--- src/rtl/mc_pkg.sv ---
// mc_pkg: shared definitions for the multi-cycle MIPS-subset controller.
// Holds the state encoding, the instruction class, opcode/funct values,
// ALU operation codes and immediate-extension codes.
package mc_pkg;

  typedef enum logic [2:0] {
    S_FETCH  = 3'd0,
    S_DECODE = 3'd1,
    S_EXE    = 3'd2,
    S_MEM    = 3'd3,
    S_WB     = 3'd4,
    S_BR     = 3'd5,
    S_JMP    = 3'd6,
    S_HALT   = 3'd7
  } state_t;

  typedef enum logic [4:0] {
    C_NOP   = 5'd0,
    C_ADDU  = 5'd1,
    C_SUBU  = 5'd2,
    C_AND   = 5'd3,
    C_OR    = 5'd4,
    C_SLT   = 5'd5,
    C_SLL   = 5'd6,
    C_SRL   = 5'd7,
    C_JR    = 5'd8,
    C_ORI   = 5'd9,
    C_ADDIU = 5'd10,
    C_LUI   = 5'd11,
    C_LW    = 5'd12,
    C_SW    = 5'd13,
    C_BEQ   = 5'd14,
    C_J     = 5'd15,
    C_JAL   = 5'd16,
    C_ILL   = 5'd17
  } iclass_t;

  localparam logic [5:0] OP_RTYPE = 6'h00;
  localparam logic [5:0] OP_J     = 6'h02;
  localparam logic [5:0] OP_JAL   = 6'h03;
  localparam logic [5:0] OP_BEQ   = 6'h04;
  localparam logic [5:0] OP_ADDIU = 6'h09;
  localparam logic [5:0] OP_ORI   = 6'h0D;
  localparam logic [5:0] OP_LUI   = 6'h0F;
  localparam logic [5:0] OP_LW    = 6'h23;
  localparam logic [5:0] OP_SW    = 6'h2B;

  localparam logic [5:0] FN_SLL  = 6'h00;
  localparam logic [5:0] FN_SRL  = 6'h02;
  localparam logic [5:0] FN_JR   = 6'h08;
  localparam logic [5:0] FN_ADDU = 6'h21;
  localparam logic [5:0] FN_SUBU = 6'h23;
  localparam logic [5:0] FN_AND  = 6'h24;
  localparam logic [5:0] FN_OR   = 6'h25;
  localparam logic [5:0] FN_SLT  = 6'h2A;

  localparam logic [4:0] ALU_ADD = 5'd0;
  localparam logic [4:0] ALU_SUB = 5'd1;
  localparam logic [4:0] ALU_AND = 5'd2;
  localparam logic [4:0] ALU_OR  = 5'd3;
  localparam logic [4:0] ALU_SLT = 5'd4;
  localparam logic [4:0] ALU_SLL = 5'd5;
  localparam logic [4:0] ALU_SRL = 5'd6;
  localparam logic [4:0] ALU_LUI = 5'd7;

  localparam logic [1:0] EXT_ZERO = 2'b00;
  localparam logic [1:0] EXT_SIGN = 2'b01;
  localparam logic [1:0] EXT_LUI  = 2'b10;

  // R-type ALU classes write rd rather than rt
  function automatic logic is_rtype_alu(input iclass_t c);
    logic r;
    case (c)
      C_ADDU, C_SUBU, C_AND, C_OR, C_SLT, C_SLL, C_SRL: r = 1'b1;
      default:                                          r = 1'b0;
    endcase
    return r;
  endfunction

endpackage

--- src/rtl/mc_ctrl_if.sv ---
// mc_ctrl_if: controller <-> datapath bus. master = controller side,
// slave = datapath side. The illegal port exists only when
// MC_CTRL_ILLEGAL_TRAP_EN is defined.
interface mc_ctrl_if;
  logic [31:0] instruction;
  logic        zero;
  logic        dm_ready;
  logic        PCWr, IRWr, RegWr, MemWr;
  logic        RegDst, Link;
  logic        ALUSrc, MemtoReg, Branch, Jump, JrSel;
  logic        MemRd;
  logic [1:0]  ExtOp;
  logic [4:0]  ALUctr;
  logic        dm_timeout;
`ifdef MC_CTRL_ILLEGAL_TRAP_EN
  logic        illegal;
`endif

  modport master (
    input  instruction, zero, dm_ready,
    output PCWr, IRWr, RegWr, MemWr, RegDst, Link,
    output ALUSrc, MemtoReg, Branch, Jump, JrSel, MemRd,
    output ExtOp, ALUctr, dm_timeout
`ifdef MC_CTRL_ILLEGAL_TRAP_EN
    , output illegal
`endif
  );

  modport slave (
    output instruction, zero, dm_ready,
    input  PCWr, IRWr, RegWr, MemWr, RegDst, Link,
    input  ALUSrc, MemtoReg, Branch, Jump, JrSel, MemRd,
    input  ExtOp, ALUctr, dm_timeout
`ifdef MC_CTRL_ILLEGAL_TRAP_EN
    , input illegal
`endif
  );
endinterface

--- src/rtl/mc_decode.sv ---
// mc_decode: combinational opcode/funct to instruction-class map.
// Anything outside the supported subset decodes as C_ILL.
module mc_decode
  import mc_pkg::*;
(
  input  logic [5:0] opcode,
  input  logic [5:0] funct,
  output iclass_t    iclass
);

  // classify the instruction word currently held in IR
  always_comb begin
    iclass = C_ILL;
    case (opcode)
      OP_RTYPE: begin
        case (funct)
          FN_ADDU: iclass = C_ADDU;
          FN_SUBU: iclass = C_SUBU;
          FN_AND:  iclass = C_AND;
          FN_OR:   iclass = C_OR;
          FN_SLT:  iclass = C_SLT;
          FN_SLL:  iclass = C_SLL;
          FN_SRL:  iclass = C_SRL;
          FN_JR:   iclass = C_JR;
          default: iclass = C_ILL;
        endcase
      end
      OP_J:     iclass = C_J;
      OP_JAL:   iclass = C_JAL;
      OP_BEQ:   iclass = C_BEQ;
      OP_ADDIU: iclass = C_ADDIU;
      OP_ORI:   iclass = C_ORI;
      OP_LUI:   iclass = C_LUI;
      OP_LW:    iclass = C_LW;
      OP_SW:    iclass = C_SW;
      default:  iclass = C_ILL;
    endcase
  end

endmodule

--- src/rtl/mc_ctrl.sv ---
// mc_ctrl: multi-cycle control unit (FETCH/DECODE/EXE/MEM/WB/BR/JMP).
// Outputs decode from the registered state, latched class and stall
// counter; a MEM access is abandoned after DM_WAIT_MAX cycles without
// dm_ready. Optional feature macro: MC_CTRL_ILLEGAL_TRAP_EN (unsupported
// instructions trap into HALT and raise illegal).
module mc_ctrl
  import mc_pkg::*;
#(
  parameter logic [3:0] DM_WAIT_MAX = 4'd15
) (
  input  logic      clk,
  input  logic      reset,
  mc_ctrl_if.master bus
);

  state_t     state_r;
  iclass_t    class_r;
  logic [3:0] stall_r;
  iclass_t    dec_class_s;
  logic       mem_done_s;
  logic       timeout_s;

  mc_decode u_decode (
    .opcode (bus.instruction[31:26]),
    .funct  (bus.instruction[5:0]),
    .iclass (dec_class_s)
  );

  // MEM completion wins over an expiring stall budget
  always_comb begin
    mem_done_s = 1'b0;
    timeout_s  = 1'b0;
    if (state_r == S_MEM) begin
      mem_done_s = bus.dm_ready;
      timeout_s  = !bus.dm_ready && (stall_r >= (DM_WAIT_MAX - 4'd1));
    end else begin
      mem_done_s = 1'b0;
      timeout_s  = 1'b0;
    end
  end

  // sequencer: state, latched class and MEM stall counter
  always_ff @(posedge clk or negedge reset) begin
    if (!reset) begin
      state_r <= S_FETCH;
      class_r <= C_NOP;
      stall_r <= 4'd0;
    end else begin
      case (state_r)
        S_FETCH: state_r <= S_DECODE;
        S_DECODE: begin
          class_r <= dec_class_s;
          case (dec_class_s)
            C_BEQ:            state_r <= S_BR;
            C_J, C_JAL, C_JR: state_r <= S_JMP;
            C_NOP:            state_r <= S_FETCH;
`ifdef MC_CTRL_ILLEGAL_TRAP_EN
            C_ILL:            state_r <= S_HALT;
`else
            C_ILL:            state_r <= S_FETCH;
`endif
            default:          state_r <= S_EXE;
          endcase
        end
        S_EXE: begin
          stall_r <= 4'd0;
          if ((class_r == C_LW) || (class_r == C_SW)) begin
            state_r <= S_MEM;
          end else begin
            state_r <= S_WB;
          end
        end
        S_MEM: begin
          if (mem_done_s) begin
            state_r <= (class_r == C_LW) ? S_WB : S_FETCH;
          end else if (timeout_s) begin
            state_r <= S_FETCH;
          end else begin
            stall_r <= stall_r + 4'd1;
          end
        end
        S_WB, S_BR, S_JMP: state_r <= S_FETCH;
`ifdef MC_CTRL_ILLEGAL_TRAP_EN
        S_HALT:  state_r <= S_HALT;
`else
        S_HALT:  state_r <= S_FETCH;
`endif
        default: state_r <= S_FETCH;
      endcase
    end
  end

  // control strobes; everything is held low while reset is asserted
  always_comb begin
    bus.PCWr       = 1'b0;
    bus.IRWr       = 1'b0;
    bus.RegWr      = 1'b0;
    bus.MemWr      = 1'b0;
    bus.RegDst     = 1'b0;
    bus.Link       = 1'b0;
    bus.ALUSrc     = 1'b0;
    bus.MemtoReg   = 1'b0;
    bus.Branch     = 1'b0;
    bus.Jump       = 1'b0;
    bus.JrSel      = 1'b0;
    bus.MemRd      = 1'b0;
    bus.ExtOp      = EXT_ZERO;
    bus.ALUctr     = ALU_ADD;
    bus.dm_timeout = 1'b0;
`ifdef MC_CTRL_ILLEGAL_TRAP_EN
    bus.illegal    = 1'b0;
`endif
    if (reset) begin
      case (state_r)
        S_FETCH: begin
          bus.PCWr = 1'b1;
          bus.IRWr = 1'b1;
        end
        S_EXE: begin
          case (class_r)
            C_ADDU:  bus.ALUctr = ALU_ADD;
            C_SUBU:  bus.ALUctr = ALU_SUB;
            C_AND:   bus.ALUctr = ALU_AND;
            C_OR:    bus.ALUctr = ALU_OR;
            C_SLT:   bus.ALUctr = ALU_SLT;
            C_SLL:   bus.ALUctr = ALU_SLL;
            C_SRL:   bus.ALUctr = ALU_SRL;
            C_ORI: begin
              bus.ALUSrc = 1'b1;
              bus.ExtOp  = EXT_ZERO;
              bus.ALUctr = ALU_OR;
            end
            C_ADDIU, C_LW, C_SW: begin
              bus.ALUSrc = 1'b1;
              bus.ExtOp  = EXT_SIGN;
              bus.ALUctr = ALU_ADD;
            end
            C_LUI: begin
              bus.ALUSrc = 1'b1;
              bus.ExtOp  = EXT_LUI;
              bus.ALUctr = ALU_LUI;
            end
            default: bus.ALUctr = ALU_ADD;
          endcase
        end
        S_MEM: begin
          bus.MemRd      = (class_r == C_LW) && !timeout_s;
          bus.MemWr      = (class_r == C_SW) && !timeout_s;
          bus.dm_timeout = timeout_s;
        end
        S_WB: begin
          bus.RegWr    = 1'b1;
          bus.RegDst   = is_rtype_alu(class_r);
          bus.MemtoReg = (class_r == C_LW);
        end
        S_BR: begin
          bus.Branch = 1'b1;
          bus.PCWr   = bus.zero;
        end
        S_JMP: begin
          bus.Jump  = 1'b1;
          bus.PCWr  = 1'b1;
          bus.Link  = (class_r == C_JAL);
          bus.RegWr = (class_r == C_JAL);
          bus.JrSel = (class_r == C_JR);
        end
`ifdef MC_CTRL_ILLEGAL_TRAP_EN
        S_HALT:  bus.illegal = 1'b1;
`endif
        default: bus.PCWr = 1'b0;
      endcase
    end else begin
      bus.PCWr = 1'b0;
    end
  end

endmodule

--- src/flat_wrapper.sv ---
// flat-port wrapper written by rule: the top's interface ports become plain ports
module mc_ctrl_flat import mc_pkg::*;
#(
  parameter logic [3:0] DM_WAIT_MAX = 4'd15
)
  (clk, reset, bus_instruction, bus_zero, bus_dm_ready, bus_PCWr, bus_IRWr, bus_RegWr, bus_MemWr, bus_RegDst, bus_Link, bus_ALUSrc, bus_MemtoReg, bus_Branch, bus_Jump, bus_JrSel, bus_MemRd, bus_ExtOp, bus_ALUctr, bus_dm_timeout);
  mc_ctrl_if bus_i ();
  input  logic clk;
  input  logic reset;
  input wire logic [$bits(bus_i.instruction)-1:0] bus_instruction;
  input wire logic [$bits(bus_i.zero)-1:0] bus_zero;
  input wire logic [$bits(bus_i.dm_ready)-1:0] bus_dm_ready;
  output wire logic [$bits(bus_i.PCWr)-1:0] bus_PCWr;
  output wire logic [$bits(bus_i.IRWr)-1:0] bus_IRWr;
  output wire logic [$bits(bus_i.RegWr)-1:0] bus_RegWr;
  output wire logic [$bits(bus_i.MemWr)-1:0] bus_MemWr;
  output wire logic [$bits(bus_i.RegDst)-1:0] bus_RegDst;
  output wire logic [$bits(bus_i.Link)-1:0] bus_Link;
  output wire logic [$bits(bus_i.ALUSrc)-1:0] bus_ALUSrc;
  output wire logic [$bits(bus_i.MemtoReg)-1:0] bus_MemtoReg;
  output wire logic [$bits(bus_i.Branch)-1:0] bus_Branch;
  output wire logic [$bits(bus_i.Jump)-1:0] bus_Jump;
  output wire logic [$bits(bus_i.JrSel)-1:0] bus_JrSel;
  output wire logic [$bits(bus_i.MemRd)-1:0] bus_MemRd;
  output wire logic [$bits(bus_i.ExtOp)-1:0] bus_ExtOp;
  output wire logic [$bits(bus_i.ALUctr)-1:0] bus_ALUctr;
  output wire logic [$bits(bus_i.dm_timeout)-1:0] bus_dm_timeout;
  assign bus_i.instruction = bus_instruction;
  assign bus_i.zero = bus_zero;
  assign bus_i.dm_ready = bus_dm_ready;
  assign bus_PCWr = bus_i.PCWr;
  assign bus_IRWr = bus_i.IRWr;
  assign bus_RegWr = bus_i.RegWr;
  assign bus_MemWr = bus_i.MemWr;
  assign bus_RegDst = bus_i.RegDst;
  assign bus_Link = bus_i.Link;
  assign bus_ALUSrc = bus_i.ALUSrc;
  assign bus_MemtoReg = bus_i.MemtoReg;
  assign bus_Branch = bus_i.Branch;
  assign bus_Jump = bus_i.Jump;
  assign bus_JrSel = bus_i.JrSel;
  assign bus_MemRd = bus_i.MemRd;
  assign bus_ExtOp = bus_i.ExtOp;
  assign bus_ALUctr = bus_i.ALUctr;
  assign bus_dm_timeout = bus_i.dm_timeout;
  mc_ctrl #(.DM_WAIT_MAX(DM_WAIT_MAX)) u_core (.clk(clk), .reset(reset), .bus(bus_i));
endmodule
--- config.mk ---
export PLATFORM = ihp-sg13g2
export DESIGN_NAME = mc_ctrl_flat
export DESIGN_NICKNAME = d
export VERILOG_FILES = /design/src/rtl/mc_pkg.sv /design/src/rtl/mc_ctrl_if.sv /design/src/rtl/mc_decode.sv /design/src/rtl/mc_ctrl.sv /design/src/flat_wrapper.sv
export SDC_FILE = /design/constraint.sdc
export NUM_CORES = 1
export LEC_CHECK = 0
export BUFFER_PORTS_ARGS = -buffer_cell sg13g2_buf_2
export CAP_MARGIN = 20
export CORE_MARGIN = 17
export CORE_UTILIZATION = 46
export CTS_CLUSTER_SIZE = 6
export DETAILED_ROUTE_END_ITERATION = 7
export PLACE_DENSITY = 0.83
export REMOVE_ABC_BUFFERS = 1
export SLEW_MARGIN = 0
export SYNTH_ARGS = -nofsm -noshare
export SYNTH_HDL_FRONTEND = slang
export SYNTH_SLANG_ARGS = --single-unit
--- constraint.sdc ---
create_clock -name clk -period 1.9 [get_ports clk]
set_input_delay 0.19 -clock clk [delete_from_list [all_inputs] [get_ports clk]]
set_output_delay 0.19 -clock clk [all_outputs]
set_load 0.01 [all_outputs]
# After elaboration in Yosys (flattened, before gate mapping)
# Cells that the tools add are included.
# totals
ff_bits	12
wordCells	116
# classes
n_mux	47
n_reduce_logical	20
n_eq_ne	44
add_sub_neg	1
order_cmp	1
# ops
op	n
5-bit by 4-bit == test with 1-bit output (second input constant)	9
5-bit case mux with 9 select lines	1
6-bit == test (second input constant)	7
5-bit case mux with 8 select lines	1
1-bit 2-to-1 mux	28
6-bit by 4-bit == test with 1-bit output (second input constant)	4
3-bit case mux with 7 select lines	1
5-bit by 3-bit == test with 1-bit output (second input constant)	4
6-bit by 2-bit == test with 1-bit output (second input constant)	3
5-bit == test (second input constant)	3
3-bit case mux with 5 select lines	1
3-bit == test (second input constant)	4
6-bit zero test	2
3-bit 2-to-1 mux	4
5-bit by 2-bit == test with 1-bit output (second input constant)	2
5-bit 2-to-1 mux	2
3-bit case mux with 3 select lines	1
4-bit 2-to-1 mux	2
4-bit case mux with 2 select lines	1
7-bit OR reduction	1
3-bit by 2-bit == test with 1-bit output (second input constant)	2
6-bit by 3-bit == test with 1-bit output (second input constant)	1
2-bit OR reduction	3
3-bit OR reduction	2
18 further kinds	24

# Depth between registers and ports, before layout
# Gate-level depths: netlist of the first run.
# depth
depth_word	7
ltp_mapped	6
depth_no_buf	5

# Cells and area by module
# A second synthesis of the first run with hierarchy kept.
# hier_totals
hier_cells	174
area_unflattened_um2	2224.4
# modules_own_cells
mod	seq_area_each_um2	n_inst	area_per_inst_um2	cells_each
mc_ctrl	587.9	1	1681.9	117
mc_decode	0.0	1	542.5	57

# Worst setup path before layout of the first run
# OpenSTA, ideal clock, no wires.
# synth_path
path_type	reg-to-output
startpoint	register u_core.state_r[2]
endpoint	output port bus_ALUctr[1]
arrival_time_ps	771
n_path_buf	0
setup_slack_ps	939
required_ps	1710
stages_incl_launch_ff	6
cell_sequence	dfrbpq_1 inv_1 nand2_1 nor2_2 nand3_1 a21oi_1
# synth_between
elab_chain_cells	3
# synth_rtl
item	line	source
start, declared	mc_ctrl.sv:16	state_t state_r;
start signal, assigned	mc_ctrl.sv:75	state_r <= (class_r == C_LW) ? S_WB : S_FETCH;
3-bit by 2-bit == test with 1-bit output	mc_ctrl.sv:114	case (state_r)
5-bit 2-to-1 mux	mc_ctrl.sv:114	
5-bit 2-to-1 mux	mc_ctrl.sv:113	if (reset) begin
end, declared	flat_wrapper.sv:26	output wire logic [$bits(bus_i.ALUctr)-1:0] bus_ALUctr;
# Every way passes these cells.

# Worst setup path in the final report of the first run
# Ends and elaborated chain as after synthesis.

==> metrics.md, run 1 <==
| Metric | Value |
|---|---|
| DR pass1 iterations | `4` |
| PostCTS Resize Cnt | `0` |
| CTS Hold Bufs | `0` |
| Tapcells | `0` |
| Die W | `102 um` |
| Placer Congestion | `0.514` |
| # diodes | `0` |
| Yosys Warn Count | `1` |
| Final hold vios | `0` |
| Clock Tree Root | `buf_2` |
| Vias in the first global route | `1299` |
| CTS max path bufs | `2` |
| I/O pins | `56` |
| DRT Metal2 WL | `2140 um` |
| Yosys top cell by area | `dfrbpq_1` |
| Seq/Total Area, Yosys | `0.276` |
| Vias | `1348` |
| Worst-skew pair later-pin latency | `160 ps` |
| Hpwl dp | `3610 um` |
| Drt total wl | `4370 um` |
| Cell area after synthesis | `2130 sq um` |
| Post-Synthesis Cells | `178` |
| Post-layout min period | `1430 ps` |
| Starting Density | `0.491` |
| Pwr dens | `399 nW/um^2` |
| Status | `finished, final reports clean` |
| Clock sink count | `12` |
| Synth top area share | `0.276` |
| Setup Buffers After CTS | `0` |
| CP required | `1710 ps` |
| Rows | `17` |
| Fmax | `697 MHz` |
| Die H | `102 um` |
| Max-slew violations | `0` |
| R2R depth | `5` |
| Lkg Pwr | `124 nW` |
| Nets | `253` |
| Core ar. | `4350 sq um` |
| Pin count of the biggest net entering global routing | `9` |
| DIE AREA | `10400 sq um` |
| Startpoint types | `flop` |
| Max-cap viol count | `0` |
| Worst vdd ir | `1940 uV` |
| Max-fanout violation count | `0` |
| CP Capture Type | `primary output` |
| Main synth FF type | `dfrbpq_1` |
| Wire per inst | `20.3 um` |
| Routed wl Metal3 | `2120 um` |
| Initial antenna violation count | `0` |
| Total gr overflow | `0` |
| CP max FO | `6` |
| Hold Crit Depth | `2` |
| Fin crit share | `0.755` |
| Area grow syn2layout | `15.3%` |
| Final setup viols | `0` |
| Post-route ant nets | `0` |
| Flops & latches, synth | `12` |
| Setup TNS | `0 ps` |
| Gr usage total | `0.0582` |
| Unrepaired setup endpoints after global routing | `no` |
| Area contributors post-synth | `dfrbpq_1 28%, nor2_1 6.8%, o21ai_1 5.5%` |
| Crit Path Class | `reg2out` |
| H-tree levels | `1` |
| Share of cells above drive strength 1 | `0.186` |
| Detailed Route Iter0 Violations | `66` |
| # port buffers | `33` |
| Post-synth top cells | `20 x nor2_1, 16 x nand2_1, 13 x inv_1, 13 x o21ai_1` |
| WL Metal4 | `117 um` |
| Critical Path AT | `1240 ps` |
| Kind of path behind the tightest hold check | `reg2reg` |
| Count leader, synth | `nor2_1` |
| Worst-path clk slew | `70 ps` |
| DR vias/cell | `6.27` |
| CTS tree | `built` |
| Worst slew pin tran | `243 ps` |
| Slew HR | `0.903` |
| First-pass GRT wire length | `7180 um` |
| Avg Inst Size Synth | `12.0 sq um` |
| Fin Clk Skew | `6.66 ps` |
| Total CTS buffers | `3` |
| DRC | `0` |
| Netlist cell types | `30` |
| Finished Core Util | `0.566` |
[final timing paths]
| path | start | to | slack [ps] |
|---|---|---|---|
| max in group asynchronous | reset | u_core.class_r[1]$_DFFE_PN0P_ | 1200 |
| setup / recovery | u_core.state_r[2]$_DFFE_PN0P_ | bus_ALUctr[1] | 470 |
| min in group asynchronous | reset | u_core.stall_r[3]$_DFFE_PN0P_ | 410 |
| hold reg to reg | u_core.stall_r[3]$_DFFE_PN0P_ | u_core.stall_r[3]$_DFFE_PN0P_ | 300 |
| hold / removal | u_core.stall_r[3]$_DFFE_PN0P_ | u_core.stall_r[3]$_DFFE_PN0P_ | 300 |
| setup reg to reg | u_core.class_r[1]$_DFFE_PN0P_ | u_core.state_r[2]$_DFFE_PN0P_ | 840 |
[logic make-up (layout without fill, tap and decap cells)]
kind of cell,count (synthesis),after routing,share of synthesized area
buf+inv,21,57,0.0638
other cells,1,2,0.00340
flops,12,12,0.276
simple gates,103,103,0.449
mux,1,1,0.00850
xor+xnor,5,5,0.0340
compound gates,35,35,0.166
[critical path, stage by stage, from the launching register on]
cell and delay, ps:
dfrbpq_1 210, inv_1 60, nand2_1 180, nor2_2 190, nand3_1 210, a21oi_1 120
buf_2 110
[flip-flops by register name, summed over array words and instances, names as in the netlist]
signal / flops
u_core.state_r: 3
u_core.stall_r: 4
u_core.class_r: 5
[layer usage]
layer,share of wire,global-route usage
Metal5,0,0
Metal3,0.48,0.0925
Metal4,0.027,0
Metal2,0.49,0.148
[power by group]
part | internal (mW) | switching, mW
sequential | 0.470 | 0.0604
combinational | 0.149 | 0.225
clock | 0.0316 | 0.0467
[cell type report]
type / instances / area, sq um
inverters: 13 / 70.8
fillers: 270 / 1890
repair buffers: 41 / 357
clock buffers: 3 / 27.2
flip-flops and latches: 12 / 588
tie cells: 2 / 14.5
multi-input cells: 144 / 1400
[per-stage QoR]
step           cells  area [sq um]  hold WS, ps  setup WS (ps)  power (mW)
2_1_floorplan    171          2080          269            939       0.780
3_3_place_gp     212          2430          282            698       0.889
3_5_place_dp     212          2430          286            672       0.905
4_1_cts          215          2460          306            463       0.982
5_1_grt          215          2460          313            350        1.05
6_report         215          2460          303            465       0.983
[placed cells by master, fill, tap and decap left out, drive strengths merged]
cell type / netlist / layout
a221oi: 2 / 2
o21ai: 13 / 13
nor4: 7 / 7
a22oi: 7 / 7
a21o: 2 / 2
nand2b: 3 / 3
nand2: 16 / 16
or2: 6 / 6
mux2: 1 / 1
and2: 3 / 3
xor2: 5 / 5
nor2: 22 / 22
and4: 3 / 3
nand3: 12 / 12
buf: 8 / 44
nor2b: 8 / 8
a21oi: 11 / 11
nor3: 7 / 7
dfrbpq: 12 / 12
and3: 1 / 1
inv: 13 / 13
or3: 1 / 1
tielo: 1 / 2
nand4: 6 / 6
nand3b: 7 / 7
or4: 1 / 1
No activity file was read; power rests on OpenSTA's default activity.
==> run 2: changes to the inputs <==
--- a/config.mk
+++ b/config.mk
@@ -8,10 +8,10 @@
 export BUFFER_PORTS_ARGS = -buffer_cell sg13g2_buf_2
 export CAP_MARGIN = 20
 export CORE_MARGIN = 17
-export CORE_UTILIZATION = 46
+export CORE_UTILIZATION = 45
 export CTS_CLUSTER_SIZE = 6
 export DETAILED_ROUTE_END_ITERATION = 7
-export PLACE_DENSITY = 0.83
+export PLACE_DENSITY = 0.85
 export REMOVE_ABC_BUFFERS = 1
 export SLEW_MARGIN = 0
 export SYNTH_ARGS = -nofsm -noshare
==> constraint.sdc (replaced) <==
create_clock -name clk -period 1.22 [get_ports clk]
set_input_delay 0.122 -clock clk [delete_from_list [all_inputs] [get_ports clk]]
set_output_delay 0.122 -clock clk [all_outputs]
set_load 0.01 [all_outputs]
==> run 2 against run 1 <==
  * Via count is 1.5% lower
  * Highest routed layer unchanged
  * Sequential cell count stayed put
  * Wire length is 3.0% lower
  * Final area is 2.6% higher
  * Combinational power is 55% higher
  * First-iteration DRC count is 67% higher
  * Global-route usage is 0.17 points lower
  * Register-to-register slack worse by 600 ps
  * Clock power is 51% higher
  * Hold slack worse by 120 ps
==> metrics.md, run 2 (same netlist as run 1, synthesis figures left out) <==
| Metric | Value |
|---|---|
| Area grow syn2layout | `18.3%` |
| Crit-path slowest cell | `dfrbpq_1` |
| Rows | `17 (unchanged)` |
| Tapcells | `0 (unchanged)` |
| Status | `finished, final reports clean` |
| Die W | `103 um (+0.74%)` |
| Placer Congestion | `0.534 (+3.9%)` |
| Critical Path AT | `1020 ps (-220 ps)` |
| Total gr overflow | `0 (unchanged)` |
| Slew HR | `0.916 (+0.0128)` |
| Vias in the first global route | `1333 (+2.6%)` |
| Final hold vios | `0 (unchanged)` |
| Pin count of the biggest net entering global routing | `9 (unchanged)` |
| Clock Tree Root | `buf_2` |
| Power Total | `1.55 mW (+58%)` |
| Crit Path Class | `reg2out` |
| Post-route ant nets | `0 (unchanged)` |
| Max-fanout violation count | `0 (unchanged)` |
| Starting Density | `0.487 (-0.00346)` |
| Final setup viols | `0 (unchanged)` |
| Finished Cell Area | `2520 sq um (+2.6%)` |
| Fin Clk Skew | `3.69 ps (-2.97 ps)` |
| Commonest cells after routing, fill and taps aside | `36 x buf_2, 20 x nor2_1, 16 x nand2_1, 13 x o21ai_1` |
| Critical-path cell list | `inv_1 > nand2_1 > nor2_2 > nand4_1 > nor2b_1 > buf_2` |
| DR pass1 iterations | `4 (unchanged)` |
| Pwr dens | `615 nW/um^2 (+54%)` |
| CTS max path bufs | `2 (unchanged)` |
| Startpoint types | `flop` |
| Most common cell after layout, fill and taps aside | `buf_2` |
| Most flop-heavy register | `u_core.class_r` |
| Reg-to-reg endpoint | `u_core.state_r[2]$_DFFE_PN0P_` |
| CP Capture Type | `primary output` |
| Worst vdd ir | `3750 uV (+93%)` |
| CP max FO | `4 (-2)` |
| Share of cells above drive strength 1 | `0.209 (+0.0230)` |
| Hpwl dp | `3330 um (-7.7%)` |
| Initial antenna violation count | `0 (unchanged)` |
| Post-layout min period | `1140 ps` |
| DRC | `0 (unchanged)` |
| Largest register FFs | `5 (unchanged)` |
| Vias | `1328 (-1.5%)` |
| Worst-skew pair later-pin latency | `160 ps (about the same)` |
| Placed instance area | `2450 sq um (+0.60%)` |
| Clock sink count | `12 (unchanged)` |
| # diodes | `0 (unchanged)` |
| First-pass GRT wire length | `7130 um (-0.70%)` |
| Delay-heaviest family, CP | `simple AND/OR/NAND/NOR gates` |
| Fin crit share | `0.934` |
| Wire per inst | `19.3 um (-5.2%)` |
| CP required | `1100 ps (-610 ps)` |
| CTS tree | `built` |
| Largest regs | `u_core.class_r: 5 flops, u_core.stall_r: 4 flops, u_core.state_r: 3 flops` |
| R2R depth | `5 (unchanged)` |
| Die H | `103 um (+0.74%)` |
| Lkg Pwr | `126 nW (+1.9%)` |
| # port buffers | `33 (unchanged)` |
| Gr usage total | `0.0564 (-0.00173)` |
| WP depth | `6 (unchanged)` |
| Total CTS buffers | `3 (unchanged)` |
| DIE AREA | `10600 sq um (+1.5%)` |
| Worst slew pin tran | `211 ps (-32.0 ps)` |
| Max-cap viol count | `0 (unchanged)` |
| Detailed Route Iter0 Violations | `110 (+67%)` |
| Max-slew violations | `0 (unchanged)` |
| Kind of path behind the tightest hold check | `in2async` |
| Fmax | `878 MHz` |
| Worst path max stage delay | `210 ps (about the same)` |
| H-tree levels | `1 (unchanged)` |
| Nets | `258 (+2.0%)` |
| Core ar. | `4380 sq um (+0.71%)` |
| Unrepaired setup endpoints after global routing | `yes` |
| Worst-path clk slew | `60 ps (about the same)` |
| Crit Reg-Reg Startpoint | `u_core.class_r[4]$_DFFE_PN0P_` |
| Drt total wl | `4240 um (-3.0%)` |
| Setup slack, reg-to-reg | `240 ps (-600 ps)` |
| DR vias/cell | `6.04 (-3.7%)` |
| CP Buf/Inv Count | `2 (unchanged)` |
| I/O pins | `56 (unchanged)` |
run 2: worst max path at each step:
stage                                       start                             to  slack, ps
floorplan           u_core.state_r[1]$_DFFE_PN0P_  u_core.state_r[1]$_DFFE_PN0P_        290
global placement              bus_instruction[27]  u_core.state_r[1]$_DFFE_PN0P_        130
detailed placement            bus_instruction[27]  u_core.state_r[1]$_DFFE_PN0P_        140
CTS                 u_core.state_r[2]$_DFFE_PN0P_                  bus_ALUctr[1]         20
global route        u_core.state_r[0]$_DFFE_PN0P_                       bus_Link        -40
finish              u_core.state_r[2]$_DFFE_PN0P_                     bus_ALUSrc         80
run 2: timing repair:
action | 4_1_cts | 5_1_grt
setup endpoints to repair | 0 | 8
resized for setup | 0 | 5
setup buffers | 0 | 3
hold buffers | 0 | 0
endpoints found under the hold margin | 0 | 0
run 2: where the power goes:
part | total, mW | internal, mW | switching [mW]
Combinational | 0.581 | 0.246 | 0.335
Sequential | 0.852 | 0.736 | 0.115
Clock | 0.118 | 0.0490 | 0.0687
run 2: routing by layer:
metal,up-vias,part of all wire,wire length [um],GRT usage
Metal1,718,-,-,-
Metal2,585,0.51,2180,0.143
Metal3,25,0.45,1920,0.0877
Metal4,0,0.032,135,0.00276
Metal5,-,0,0,0
run 2: final cells by class:
cell class                 count  area, sq um
timing repair buffer          46          401
sequential                    12          590
fill                         262         1860
clock buffer                   3         27.2
inverter                      13         72.6
tie                            2         14.5
multi-input combinational    144         1420
run 2: metrics by stage:
stage                     instances   util  setup WS [ps]  hold slack [ps]  TNS (ps)
after CTS                       217  0.565           15.9              166         0
after global routing            220  0.576          -42.7              173     -48.0
after global placement          214  0.559            133              284         0
after floorplan                 171      -            285              219         0
final                           220  0.576           81.0              181         0
after detailed placement        214  0.559            144              285         0
==> run 3: changes to the inputs <==
--- a/config.mk
+++ b/config.mk
@@ -5,13 +5,14 @@
 export SDC_FILE = /design/constraint.sdc
 export NUM_CORES = 1
 export LEC_CHECK = 0
+export ABC_AREA = 1
 export BUFFER_PORTS_ARGS = -buffer_cell sg13g2_buf_2
 export CAP_MARGIN = 20
 export CORE_MARGIN = 17
-export CORE_UTILIZATION = 45
+export CORE_UTILIZATION = 46
 export CTS_CLUSTER_SIZE = 6
 export DETAILED_ROUTE_END_ITERATION = 7
-export PLACE_DENSITY = 0.85
+export PLACE_DENSITY = 0.86
 export REMOVE_ABC_BUFFERS = 1
 export SLEW_MARGIN = 0
 export SYNTH_ARGS = -nofsm -noshare
==> run 3 against run 2 <==
  * Wire length shrank 0.92%
  * Final area is 2.3% higher
  * Final cell count grew 10%
  * Largest cell class unchanged
  * Largest power group unchanged
==> metrics.md, run 3 <==
| Metric | Value |
|---|---|
| Status | `finished, final reports clean` |
| Fin Clk Skew | `1.63 ps (-2.06 ps)` |
| Die W | `103 um (about the same)` |
| Lkg Pwr | `122 nW (-3.1%)` |
| Final hold vios | `0 (unchanged)` |
| Sequential fraction of design power | `0.556 (+0.007)` |
| Drt total wl | `4200 um (-0.92%)` |
| First-pass GRT wire length | `6780 um (-4.9%)` |
| Area contributors post-synth | `dfrbpq_1 27%, nor2_1 11%, nand2_1 9.3%` |
| Sw Ratio | `0.358 (+0.0231)` |
| Starting Density | `0.497 (+0.00994)` |
| Tapcells | `0 (unchanged)` |
| Vias in the first global route | `1255 (-5.9%)` |
| Yosys top cell by area | `dfrbpq_1` |
| # diodes | `0 (unchanged)` |
| Most flop-heavy register | `u_core.class_r` |
| Area of the multi-input gates | `1370 sq um (-3.3%)` |
| Power Total | `1.65 mW (+6.7%)` |
| Clock Tree Root | `buf_2` |
| Vias | `1327 (-0.075%)` |
| I/O pins | `56 (unchanged)` |
| Internal | `1.06 mW (+3.0%)` |
| Startpoint types | `flop` |
| Total gr overflow | `0 (unchanged)` |
| Die H | `103 um (about the same)` |
| Commonest cells after routing, fill and taps aside | `36 x buf_2, 30 x nor2_1, 28 x nand2_1, 26 x inv_1, 20 x nand3_1` |
| Switching pwr | `592 uW (+14%)` |
| DR vias/cell | `5.48 (-9.2%)` |
| # fillers | `257 (-1.9%)` |
| Power share of the combinational group | `0.373 (-0.002)` |
| Max-slew violations | `0 (unchanged)` |
| Slew HR | `0.916 (about the same)` |
| H-tree levels | `1 (unchanged)` |
| Worst-path clk slew | `60 ps (about the same)` |
| DR pass1 iterations | `4 (unchanged)` |
| Share of cells above drive strength 1 | `0.331 (+0.121)` |
| Initial antenna violation count | `0 (unchanged)` |
| Most common cell after layout, fill and taps aside | `buf_2` |
| Pwr dens | `641 nW/um^2 (+4.3%)` |
| Register area | `601 sq um (+1.8%)` |
| Hpwl dp | `3460 um (+3.9%)` |
| CP required | `1100 ps (about the same)` |
| Kind of path behind the tightest hold check | `in2reg` |
| CTS tree | `built` |
| Max-fanout violation count | `0 (unchanged)` |
| Nets | `280 (+8.5%)` |
| Core ar. | `4380 sq um (unchanged)` |
| Main synth FF type | `dfrbpq_1` |
| Cell area after synthesis | `2180 sq um (+2.0%)` |
| Area grow syn2layout | `18.6%` |
| CP max FO | `4 (unchanged)` |
| # port buffers | `33 (unchanged)` |
| Max-cap viol count | `0 (unchanged)` |
| Post-layout min period | `1130 ps (-13.5 ps)` |
| Avg Inst Size Synth | `10.9 sq um (-9.2%)` |
| Detailed Route Iter0 Violations | `75 (-32%)` |
| CTS max path bufs | `2 (unchanged)` |
| Unrepaired setup endpoints after global routing | `yes` |
| Finished Cell Area | `2580 sq um (+2.3%)` |
| Netlist cell types | `27 (-10%)` |
| DIE AREA | `10600 sq um (-0.12%)` |
| Placed instance area | `2500 sq um (+2.1%)` |
| Final setup viols | `0 (unchanged)` |
| Wire per inst | `17.4 um (-9.9%)` |
| Worst-skew pair later-pin latency | `160 ps (about the same)` |
| Seq/Total Area, Yosys | `0.270 (-0.00553)` |
| CTS Hold Bufs | `0 (unchanged)` |
| Post-synth top cells | `32 x nor2_1, 29 x inv_1, 28 x nand2_1, 20 x nand3_1, 12 x dfrbpq_1` |
| Pin count of the biggest net entering global routing | `9 (unchanged)` |
| Crit Path Class | `reg2out` |
| Clock group share of total power | `0.072 (-0.004)` |
| Worst slew pin tran | `211 ps (-0.102 ps)` |
| Gr usage total | `0.0542 (-0.00222)` |
| Count leader, synth | `nor2_1` |
| Critical Path AT | `1000 ps (-20 ps)` |
| Rows | `17 (unchanged)` |
| Fin crit share | `0.923 (-0.0111)` |
| Placer Congestion | `0.501 (-6.1%)` |
| Setup TNS | `0 ps (unchanged)` |
| Total CTS buffers | `3 (unchanged)` |
| Flops & latches, synth | `12 (unchanged)` |
| CP Capture Type | `primary output` |
| Largest register FFs | `5 (unchanged)` |
| DRC | `0 (unchanged)` |
| Worst vdd ir | `4180 uV (+11%)` |
| Post-Synthesis Cells | `200 (+12%)` |
| Post-route ant nets | `0 (unchanged)` |
| Yosys Warn Count | `1 (unchanged)` |
| Synth top area share | `0.270 (-0.00553)` |
| Fmax | `888 MHz (+1.2%)` |
| Largest regs | `u_core.class_r: 5 flops, u_core.stall_r: 4 flops, u_core.state_r: 3 flops` |
| Clock sink count | `12 (unchanged)` |
[run 3: area by class of cell]
| class | count | share of cell area |
|---|---|---|
| Timing Repair Buffer | 40 | 0.136 |
| Multi-Input combinational cell | 149 | 0.531 |
| Tie cell | 2 | 0.00562 |
| Inverter | 36 | 0.0843 |
| Clock buffer | 3 | 0.0105 |
| Sequential cell | 12 | 0.233 |
[run 3: kinds of logic after synthesis]
kind of cell    Yosys count  synth area share
compound gates           22            0.0975
buf+inv                  38             0.104
flops                    12             0.270
other cells               1           0.00333
simple gates            127             0.525
[run 3: worst paths after layout]
kind                                                  to                     startpoint  slack (ps)  cells past startpoint
setup reg to reg           u_core.state_r[1]$_DFFE_PN0P_  u_core.class_r[0]$_DFFE_PN0P_         270                      9
setup / recovery                              bus_ALUSrc  u_core.class_r[0]$_DFFE_PN0P_          90                      8
min in group asynchronous  u_core.stall_r[3]$_DFFE_PN0P_                          reset         320                      2
hold / removal             u_core.state_r[2]$_DFFE_PN0P_                   bus_dm_ready         190                      3
max in group asynchronous  u_core.class_r[1]$_DFFE_PN0P_                          reset         620                      3
hold reg to reg            u_core.stall_r[3]$_DFFE_PN0P_  u_core.stall_r[3]$_DFFE_PN0P_         300                      2
[run 3: layer usage]
layer | vias to the layer above | wire length, um | global-route usage
Metal5 | - | 0 | 0
Metal4 | 0 | 150 | 0.000462
Metal3 | 29 | 1870 | 0.0856
Metal2 | 567 | 2180 | 0.138
Metal1 | 731 | - | -
[run 3: power groups by stage]
stage                     clock network (mW)  logic (mW)  registers, mW
after floorplan                            0       0.425          0.871
after global routing                   0.138       0.698          0.933
final                                  0.118       0.617          0.919
after CTS                              0.123       0.592          0.889
after detailed placement                   0       0.582          0.899
after global placement                     0       0.575          0.893
[run 3: repair_timing]
item | CTS | global route
pin swaps | 1 | 2
cloned | 0 | 0
endpoints found under the setup margin | 1 | 10
setup buffers | 1 | 2
resized for setup | 0 | 14
[run 3: critical path, cell delays in order (launching register included)]
cell and delay [ps]:
dfrbpq_2 210, nor2_2 70, inv_2 50, nor3_2 120, inv_2 60, and2_2 110
a21oi_2 70, a21o_1 80, buf_2 80
[run 3: metrics by stage]
| stage | util | cells | setup slack (ps) | hold WS (ps) |
|---|---|---|---|---|
| 5_1_grt | 0.589 | 242 | -11.2 | 197 |
| 3_5_place_dp | 0.570 | 236 | 194 | 289 |
| 6_report | 0.589 | 242 | 94.5 | 187 |
| 3_3_place_gp | 0.570 | 236 | 196 | 284 |
| 4_1_cts | 0.578 | 240 | 2.30 | 184 |
| 2_1_floorplan | - | 199 | 236 | 219 |
